File: config.mk
export PLATFORM = ihp-sg13g2
export DESIGN_NAME = ctrl_mod1_fac8_1
export DESIGN_NICKNAME = d
export VERILOG_FILES = /design/src/rtl/fft_ctrl_pkg.sv /design/src/rtl/vld_delay_line.sv /design/src/rtl/ctrl_mod1_fac8_1.sv
export SDC_FILE = /design/constraint.sdc
export NUM_CORES = 1
export LEC_CHECK = 0
export ABC_AREA = 1
export BUFFER_PORTS_ARGS = -buffer_cell sg13g2_buf_2
export CAP_MARGIN = 10
export CORE_AREA = 18 18 81 84
export DETAILED_ROUTE_END_ITERATION = 12
export DIE_AREA = 0 0 99 102
export HOLD_SLACK_MARGIN = 0.03
export PLACE_DENSITY = 0.64
export SKIP_CTS_REPAIR_TIMING = 1
export SYNTH_ARGS = -nofsm -noshare
export SYNTH_HDL_FRONTEND = slang
export SYNTH_SLANG_ARGS = --single-unit
File: constraint.sdc
create_clock -name clk -period 1 [get_ports clk]
set_input_delay 0.2 -clock clk [delete_from_list [all_inputs] [get_ports clk]]
set_output_delay 0.2 -clock clk [all_outputs]
set_load 0.02 [all_outputs]
File: src/rtl/fft_ctrl_pkg.sv
// Shared types and default sizing for the mod1 factor-8 FFT control stages.
package fft_ctrl_pkg;

  localparam int unsigned FFT_BLK_CYC  = 32;
  localparam int unsigned FFT_PIPE_LAT = 2;

  typedef enum logic [1:0] {
    IDLE,
    RUN,
    DRAIN
  } state_e;

  typedef struct packed {
    logic valid;
    logic last;
  } dl_entry_t;

endpackage

File: src/rtl/vld_delay_line.sv
// Shift register of {valid, last} entries; exposes the taps one stage before
// and at the full depth.
module vld_delay_line
  import fft_ctrl_pkg::*;
#(
  parameter int unsigned DEPTH = FFT_PIPE_LAT
) (
  input  logic      clk,
  input  logic      rst,
  input  dl_entry_t din,
  output dl_entry_t tap_alert,
  output dl_entry_t tap_out
);

  dl_entry_t [DEPTH-1:0] sr_q;
  dl_entry_t [DEPTH-1:0] sr_d;

  always_comb begin
    sr_d    = sr_q;
    sr_d[0] = din;
    for (int unsigned i = 1; i < DEPTH; i++) begin
      sr_d[i] = sr_q[i-1];
    end
  end

  always_ff @(posedge clk or posedge rst) begin
    if (rst) sr_q <= '0;
    else     sr_q <= sr_d;
  end

  // An entry loaded at acceptance t sits in sr_q[k-1] during cycle t+k.
  assign tap_alert = sr_q[DEPTH-2];
  assign tap_out   = sr_q[DEPTH-1];

endmodule

File: src/rtl/ctrl_mod1_fac8_1.sv
// Stage-1 control: numbers beats within a frame, drives the twiddle index and
// re-times valid through the stage-1 datapath latency.
module ctrl_mod1_fac8_1
  import fft_ctrl_pkg::*;
#(
  parameter int unsigned BLK_CYC  = FFT_BLK_CYC,
  parameter int unsigned PIPE_LAT = FFT_PIPE_LAT,
  parameter int unsigned CNT_W    = $clog2(BLK_CYC)
) (
  input  logic             clk,
  input  logic             rst,
  input  logic             valid_in,
  output logic [CNT_W-1:0] tw_idx,
  output logic             tw_vld,
  output logic             alert_next,
  output logic             valid_out,
  output logic             frame_done,
  output logic             busy
);

  localparam int unsigned DW = $clog2(PIPE_LAT + 1);

  state_e           state_q, state_d;
  logic [CNT_W-1:0] cnt_q, cnt_d;
  logic [CNT_W-1:0] tw_idx_q, tw_idx_d;
  logic             tw_vld_q, tw_vld_d;
  logic [DW-1:0]    drain_q, drain_d;
  logic             is_last;
  dl_entry_t        dl_in, dl_alert, dl_out;

  assign is_last = (cnt_q == CNT_W'(BLK_CYC - 1));

  always_comb begin
    state_d  = state_q;
    drain_d  = drain_q;
    cnt_d    = valid_in ? cnt_q + CNT_W'(1) : cnt_q;
    tw_idx_d = valid_in ? cnt_q : tw_idx_q;
    tw_vld_d = valid_in;
    unique case (state_q)
      IDLE: begin
        if (valid_in) state_d = RUN;
      end
      RUN: begin
        if (valid_in && is_last) begin
          state_d = DRAIN;
          drain_d = DW'(PIPE_LAT);
        end
      end
      DRAIN: begin
        // A new frame overlapping the drain restarts RUN; the delay line
        // keeps emitting the previous tail on its own.
        if (valid_in) begin
          state_d = RUN;
        end else begin
          drain_d = drain_q - DW'(1);
          if (drain_q == DW'(1)) state_d = IDLE;
        end
      end
      default: state_d = IDLE;
    endcase
  end

  always_ff @(posedge clk or posedge rst) begin
    if (rst) begin
      state_q  <= IDLE;
      cnt_q    <= '0;
      tw_idx_q <= '0;
      tw_vld_q <= 1'b0;
      drain_q  <= '0;
    end else begin
      state_q  <= state_d;
      cnt_q    <= cnt_d;
      tw_idx_q <= tw_idx_d;
      tw_vld_q <= tw_vld_d;
      drain_q  <= drain_d;
    end
  end

  always_comb begin
    dl_in       = '0;
    dl_in.valid = valid_in;
    dl_in.last  = valid_in & is_last;
  end

  vld_delay_line #(
    .DEPTH (PIPE_LAT)
  ) u_dly (
    .clk       (clk),
    .rst       (rst),
    .din       (dl_in),
    .tap_alert (dl_alert),
    .tap_out   (dl_out)
  );

  assign tw_idx     = tw_idx_q;
  assign tw_vld     = tw_vld_q;
  assign alert_next = dl_alert.valid;
  assign valid_out  = dl_out.valid;
  assign frame_done = dl_out.valid & dl_out.last;
  assign busy       = (state_q != IDLE);

endmodule

# [Word level (Yosys, flattened, before mapping)]
# Cells that the tools add are included.
[totals] ff_bits=18 input_bits=3 output_inout_bits=10 elab_cells=33
[op_classes] n_addsub=2 n_eq_ne=8 muxes=7 bitwise_logic=2 reduce_logical=6
[op_table] operator="$mux 2" n=5
[op_table] operator="$ne 2x2->1 const B" n=3
[op_table] operator="$pmux 2 s3" n=1
[op_table] operator="$reduce_and 3->1" n=2
[op_table] operator="$add 5x1->5 const B" n=1
[op_table] operator="$eq 5x5->1 const B" n=1
[op_table] operator="$eq 2x1->1 const B" n=2
[op_table] operator="$pmux 2 s2" n=1
[op_table] operator="$reduce_bool 2->1" n=2
[op_table] operator="$ne 3x3->1 const B" n=1
[op_table] operator="$and 1x1->1" n=2
[op_table] operator="$eq 2x2->1 const B" n=1
[op_table] operator="$logic_not 2->1" n=1
[op_table] operator="$sub 2x1->2 const B" n=1
[op_table] operator="$logic_and 1x1->1" n=1

# [Logic depth before layout (Yosys ltp)]
# Gate-level depths: netlist of the first run.
[depth] ltp_word=4 depth_mapped=7

# [Cells and area by module]
# A second synthesis of the first run with hierarchy kept.
[hier_totals] hier_cells=78 hier_area_um2=1455.1
[modules_own_cells] mod="ctrl_mod1_fac8_1" n_inst=1 cells_each=73 area_each_um2=1251.9 seq_area_each_um2=734.8
[modules_own_cells] mod="vld_delay_line" n_inst=1 cells_each=5 area_each_um2=203.2 seq_area_each_um2=196.0

# [Worst setup path before layout of the first run]
# OpenSTA, ideal clock, no wires.
[synth_path] path_type="input to register" start="in valid_in" end="reg drain_q[1]" setup_ps=118 t_arrival_ps=574 required_ps=882 setup_slack_ps=308 path_stages=7 n_path_buf=1 cell_sequence="buf_16 > nand2_2 > inv_2 > nand3_1 > nand2_1 > nand2_1 > nand2_1"
[synth_between] elab_chain_len=3
[synth_rtl] item="start: declaration" line="ctrl_mod1_fac8_1.sv:12" text="input logic valid_in,"
[synth_rtl] item="$logic_and 1x1->1" line="ctrl_mod1_fac8_1.sv:44" text="if (valid_in && is_last) begin"
[synth_rtl] item="$ne 2x2->1 (no source line)"
[synth_rtl] item="$reduce_and 3->1 (no source line) (*)"
[synth_rtl] item="end signal: assignment" line="ctrl_mod1_fac8_1.sv:75" text="drain_q <= drain_d;"
[synth_rtl] item="end: declaration" line="ctrl_mod1_fac8_1.sv:27" text="logic [DW-1:0] drain_q, drain_d;"
# Every way passes the cells marked *; elsewhere a longest branch is shown, timed or not.
# A chain may end at the register's enable or synchronous reset.

# [Worst setup path after layout of the first run]
[layout_path] start="reg state_q[0]" end="out busy"
[layout_between] elab_chain_len=1
[layout_rtl] item="start: declaration" line="ctrl_mod1_fac8_1.sv:23" text="state_e state_q, state_d;"
[layout_rtl] item="start signal: assignment" line="ctrl_mod1_fac8_1.sv:71" text="state_q <= state_d;"
[layout_rtl] item="$reduce_bool 2->1" line="ctrl_mod1_fac8_1.sv:100" text="assign busy = (state_q != IDLE);"
[layout_rtl] item="end: declaration" line="ctrl_mod1_fac8_1.sv:18" text="output logic busy"
# Every way passes these cells.

==> results of run 1 <==
worst reg2reg max path, stage delays in order, from the launching register on:
cell      delay (ns)
dfrbpq_1        0.24
nand2_1         0.07
nor2_1          0.09
nand3_1         0.17
nand2_1         0.07
nand2_1         0.05
nand2_1         0.03
cell families (layout without fill, tap and decap cells):
logic type                Yosys count  after routing  share of synthesized area
AOI/OAI and AO/OA                   7              7                     0.0475
buffers and inverters              16             37                     0.0937
DFF                                18             18                      0.624
xor gates and xnor gates            5              5                     0.0513
and+or+nand+nor                    32             32                      0.184
layout by cell type, fill, tap and decap left out, drive strengths merged:
master	Yosys	layout
nand2	18	18
xnor2	3	3
xor2	2	2
a21oi	3	3
nand4	3	3
nand3	5	5
inv	14	16
nor2	6	6
dfrbpq	18	18
o21ai	3	3
a21o	1	1
buf	2	21
sequential cells by signal, summed over array words and instances (netlist names):
register,cells
cnt_q,5
drain_q,2
state_q,2
tw_idx,5
u_dly.tap_alert,2
u_dly.tap_out,2
layout make-up:
type	instances	area, um^2
clock buffer	5	45.4
clock inverter	2	10.9
fill	258	2440
inverter	14	79.8
multi-input combinational	44	399
sequential	18	882
timing repair buffer	16	156
power by group through the flow:
stage | Combinational [mW] | Clock [mW] | Sequential (mW)
floorplan | 0.262 | 0 | 1.44
detailed placement | 0.436 | 0 | 1.42
CTS | 0.434 | 0.269 | 1.41
global route | 0.483 | 0.300 | 1.43
global placement | 0.428 | 0 | 1.42
finish | 0.427 | 0.259 | 1.41
final timing paths:
check,start,to,slack (ns),cells past startpoint
setup / recovery,state_q[0],busy,0.14,3
hold / removal,u_dly.tap_alert[0],u_dly.tap_out[0],0.21,0
setup reg to reg,cnt_q[3],drain_q[1],0.17,6
hold reg to reg,u_dly.tap_alert[0],u_dly.tap_out[0],0.21,0
max in group asynchronous,rst,u_dly.tap_out[1],0.46,3
min in group asynchronous,rst,cnt_q[0],0.37,2
routing by layer:
metal | part of all wire | GRT usage | up-vias
Metal3 | 0.42 | 0.0472 | 2
Metal1 | - | - | 299
Metal4 | 0.00052 | 0 | 0
Metal5 | 0 | 0 | -
Metal2 | 0.58 | 0.0809 | 224
==> results.cfg, run 1 <==
[run_status]
outcome = finished, final reports clean

[pwr]
p_sw_mw = 0.510
p_int_mw = 1.58
swShare = 0.243
ir_worst_vdd_mv = 5.72
p_leak_nw = 157
clock_power_share = 0.124
pwr-share-comb = 0.204
seq_power_share = 0.673
p_per_area_nw_per_um2 = 1330
p_total_mw = 2.09

[cells_and_area]
fin_cells = 99
final_layout_size_suffix_gt1_frac = 0.232
stdcell_area_um2 = 1570
diodes = 0
final_core_util = 0.392
area_growth_pct = 11.3
nets = 102

[clock_network]
ctsHtreeMaxLevel = 2
clk-insertion-delay-late_ns = 0.19
cts_sinks = 18
root_buffer = buf_2
numCtsBuffers = 5
cts_tree = done
clk_pin_slew_worst_paths_ns = 0.06
clock_path_buffers = 2

[detailed_routing]
wl_metal4_um = 1
dr.pass1.iters = 4
via_count = 525
wl_per_cell_um = 19.5
wl_metal2_um = 1120
drt_iter0_drc = 33
vias_per_cell = 5.30
finalWirelength_um = 1930
wl_metal3_um = 811
drc = 0
ant_nets = 0

[worst_setup_path]
path_max_fanout = 5
arrival_ns = 0.66
cp_slowest_cell = dfrbpq_1
crit_chain = inv_1 > nand2_1 > buf_2
cp_data_required_time_ns = 0.80
critPathBufInv = 2
critPathTopFamily = flip-flops
cp-end-kind = output pin
critical_path.startpoint_type = register
crit_path_max_incr_delay_ns = 0.21
crit_type = register to output pin

[logic_synthesis]
syn_area_per_cell_um2 = 18.1
synthTopCellsByArea = dfrbpq_1 62%, nand2_1 8.7%, inv_1 4.6%
synth_flop_cell = dfrbpq_1
synth_top_area_cell = dfrbpq_1
syn_inst = 78
netlist_area_um2 = 1410
yosysSeqAreaShare = 0.624
ys_seq_elements = 18
yosys-top-cells-count = 18 x dfrbpq_1, 17 x nand2_1, 12 x inv_1, 5 x nand3_1, 5 x nor2_1
synth_top_area_share = 0.624
synth_most_common_cell = dfrbpq_1
synth_cell_types = 16
synth_nets = 81
ys.warnings.count = 1

[placement]
dpl.cell_count = 92
gp_congestion = 0.453
port-buffer-count = 12
dp_hpwl_um = 1510
dpl_worst_slack_ns = 0.101
dpl_cell_area_um2 = 1520

[floorplanning]
initial_core_util = 0.352
die_area_um2 = 10100
taps = 0
die_x_um = 99
num_io_pins = 13
die_h_um = 102
coreArea_um2 = 4010
rows = 17

[timing]
maxSlewHeadroom = 0.921
slew_violations = 0
rsz0062_at_grt = false
fanout_violations = 0
fmax_ghz = 1.16
worstMarginPinSlew_ns = 0.197
fin_crit_sh = 0.864
whs_ns = 0.209
setup_viol = 0
layout_min_cycle_time_ns = 0.864
fin_worst_skew_ns = 0.00805
fin_tns_setup_ns = 0
post-route-worst-setup-slack_ns = 0.136
hold_viol_final = 0

[grt]
grt_pass1_vias = 554
antenna_found_initial = 0
grt_max_degree = 9
grt-ovfl-total = 0
grt_pass1_wl_um = 3230
grt_usage = 0.0312

[job]
cap_violations = 0

[min_path]
hp-class = register to register
Power figures use the tool's default switching activity.
==> run 2, diff against run 1 <==
==> constraint.sdc (replaced) <==
create_clock -name clk -period 0.8 [get_ports clk]
set_input_delay 0.16 -clock clk [delete_from_list [all_inputs] [get_ports clk]]
set_output_delay 0.16 -clock clk [all_outputs]
set_load 0.02 [all_outputs]
==> run 2 against run 1 <==
  * Clock power rose by 22%
  * Hold slack worse by 0.0052 ns
  * Critical path type is now register to register
  * First-iteration DRC count decreased by 33%
==> results.cfg, run 2 (synthesis gave the netlist of run 1 again) <==
[timing]
rsz0062_at_grt = true
hold_viol_final = 0
post-route-worst-setup-slack_ns = 0.0153
worstMarginPinSlew_ns = 0.149
fin_worst_skew_ns = 0.00290
layout_min_cycle_time_ns = 0.785
maxSlewHeadroom = 0.940
fanout_violations = 0
fin_crit_sh = 0.981
setup_viol = 0
slew_violations = 0
fmax_ghz = 1.27

[cells_and_area]
multi_input_area_um2 = 414
fillers = 267
area_growth_pct = 17.3
most-common-layout-cells = 18 x buf_2, 14 x nand2_1, 13 x inv_1, 13 x dfrbpq_1, 13 x buf_1
diodes = 0
nets = 112
seq_area_um2 = 891
fin_cells = 109
final_layout_size_suffix_gt1_frac = 0.294
final_common_cell = buf_2
stdcell_area_um2 = 1660

[floorplanning]
initial_core_util = 0.352
num_io_pins = 13
taps = 0
coreArea_um2 = 4010
rows = 17
die_area_um2 = 10100
die_h_um = 102
die_x_um = 99

[min_path]
worstHoldStart = u_dly.tap_alert[0]
hp-class = register to register
whs_endpoint = u_dly.tap_out[0]
min_path_cells = 0

[worst_setup_path]
critPathBufInv = 1
reg2reg_from = cnt_q[1]
crit_type = register to register
reg2regPathDepth = 6
r2r_slack_ns = 0.02
critPathTopFamily = simple AND/OR/NAND/NOR gates
cp-end-kind = register
cp_data_required_time_ns = 0.87
crit_path_max_incr_delay_ns = 0.21
critical_path.startpoint_type = register
crit_chain = nand2_2 > nor2_2 > nand3_1 > buf_1 > nand3_1 > nand2_1
arrival_ns = 0.86
cpMostUsedCell = nand3_1
path_max_fanout = 4
cp_slowest_cell = dfrbpq_2
r2r_end = drain_q[0]

[clock_network]
clk-insertion-delay-late_ns = 0.18
root_buffer = buf_2
clk_pin_slew_worst_paths_ns = 0.05
ctsHtreeMaxLevel = 2
clock_path_buffers = 2
numCtsBuffers = 5
cts_tree = done
cts_sinks = 18

[detailed_routing]
finalWirelength_um = 1890
vias_per_cell = 5.14
via_count = 560
dr.pass1.iters = 4
wl_per_cell_um = 17.4
drt_iter0_drc = 22
drc = 0
ant_nets = 0

[pwr]
p_leak_nw = 152
p_total_mw = 2.71
clock_power_share = 0.117
pwr-share-comb = 0.228
swShare = 0.243
p_sw_mw = 0.656
seq_power_share = 0.655
p_per_area_nw_per_um2 = 1630
ir_worst_vdd_mv = 6.55
p_int_mw = 2.05

[run_status]
outcome = finished, final reports clean

[grt]
grt-ovfl-total = 0
grt_pass1_vias = 551
grt_usage = 0.0291
grt_max_degree = 9
grt_pass1_wl_um = 3040
antenna_found_initial = 0

[placement]
port-buffer-count = 12
dp_hpwl_um = 1470
gp_congestion = 0.451
dpl_cell_area_um2 = 1540
dpl_worst_slack_ns = -0.0132
dpl.cell_count = 97

[job]
cap_violations = 0
## run 2: cell types whose count changed in the layout (fill, tap and decap cells not counted), moves of 3 or more
| cell | previous run | this run |
|---|---|---|
| nand2_2 | 1 | 4 |
| dfrbpq_2 | 0 | 5 |
| dfrbpq_1 | 18 | 13 |
| buf_1 | 2 | 13 |
| nand2_1 | 17 | 14 |
## run 2: layout make-up
type                       count  area share
sequential                    18       0.537
multi-input combinational     44       0.249
timing repair buffer          26       0.128
inverter                      14      0.0514
clock buffer                   5      0.0274
clock inverter                 2     0.00656
## run 2: worst max-delay path by stage
stage | startpoint | end | slack (ns) | cells after the start
global route | cnt_q[1] | drain_q[0] | -0.05 | 6
finish | cnt_q[1] | drain_q[0] | 0.02 | 6
global placement | valid_in | cnt_q[4] | 0.005 | 7
CTS | state_q[0] | busy | -0.03 | 3
detailed placement | valid_in | cnt_q[4] | -0.01 | 7
floorplan | cnt_q[3] | drain_q[1] | 0.11 | 6
## run 2: routing by layer
| layer | GRT usage | vias to the layer above | wire length (um) |
|---|---|---|---|
| Metal5 | 0 | - | 0 |
| Metal1 | - | 316 | - |
| Metal2 | 0.0766 | 242 | 1090 |
| Metal3 | 0.0431 | 2 | 804 |
| Metal4 | 0 | 0 | 1 |
## run 2: power by group through the flow
stage / Sequential (mW) / Clock (mW) / Combinational [mW]
2_1_floorplan: 1.80 / 0 / 0.327
3_3_place_gp: 1.75 / 0 / 0.562
3_5_place_dp: 1.76 / 0 / 0.570
4_1_cts: 1.74 / 0.325 / 0.572
5_1_grt: 1.79 / 0.372 / 0.705
6_report: 1.77 / 0.316 / 0.618
## run 2: metrics by stage
stage	util	setup TNS (ns)	hold WS, ns
final	0.414	0	0.204
after detailed placement	0.383	-0.0132	0.187
after global placement	0.383	0	0.185
after global routing	0.414	-0.0969	0.194
after CTS	0.397	-0.0251	0.205
after floorplan	-	0	0.184
## run 2: worst register-to-register path: stages, from the launching register on
cell and delay [ns]:
dfrbpq_2 0.21, nand2_2 0.05, nor2_2 0.06, nand3_1 0.16, buf_1 0.11, nand3_1 0.04
nand2_1 0.05
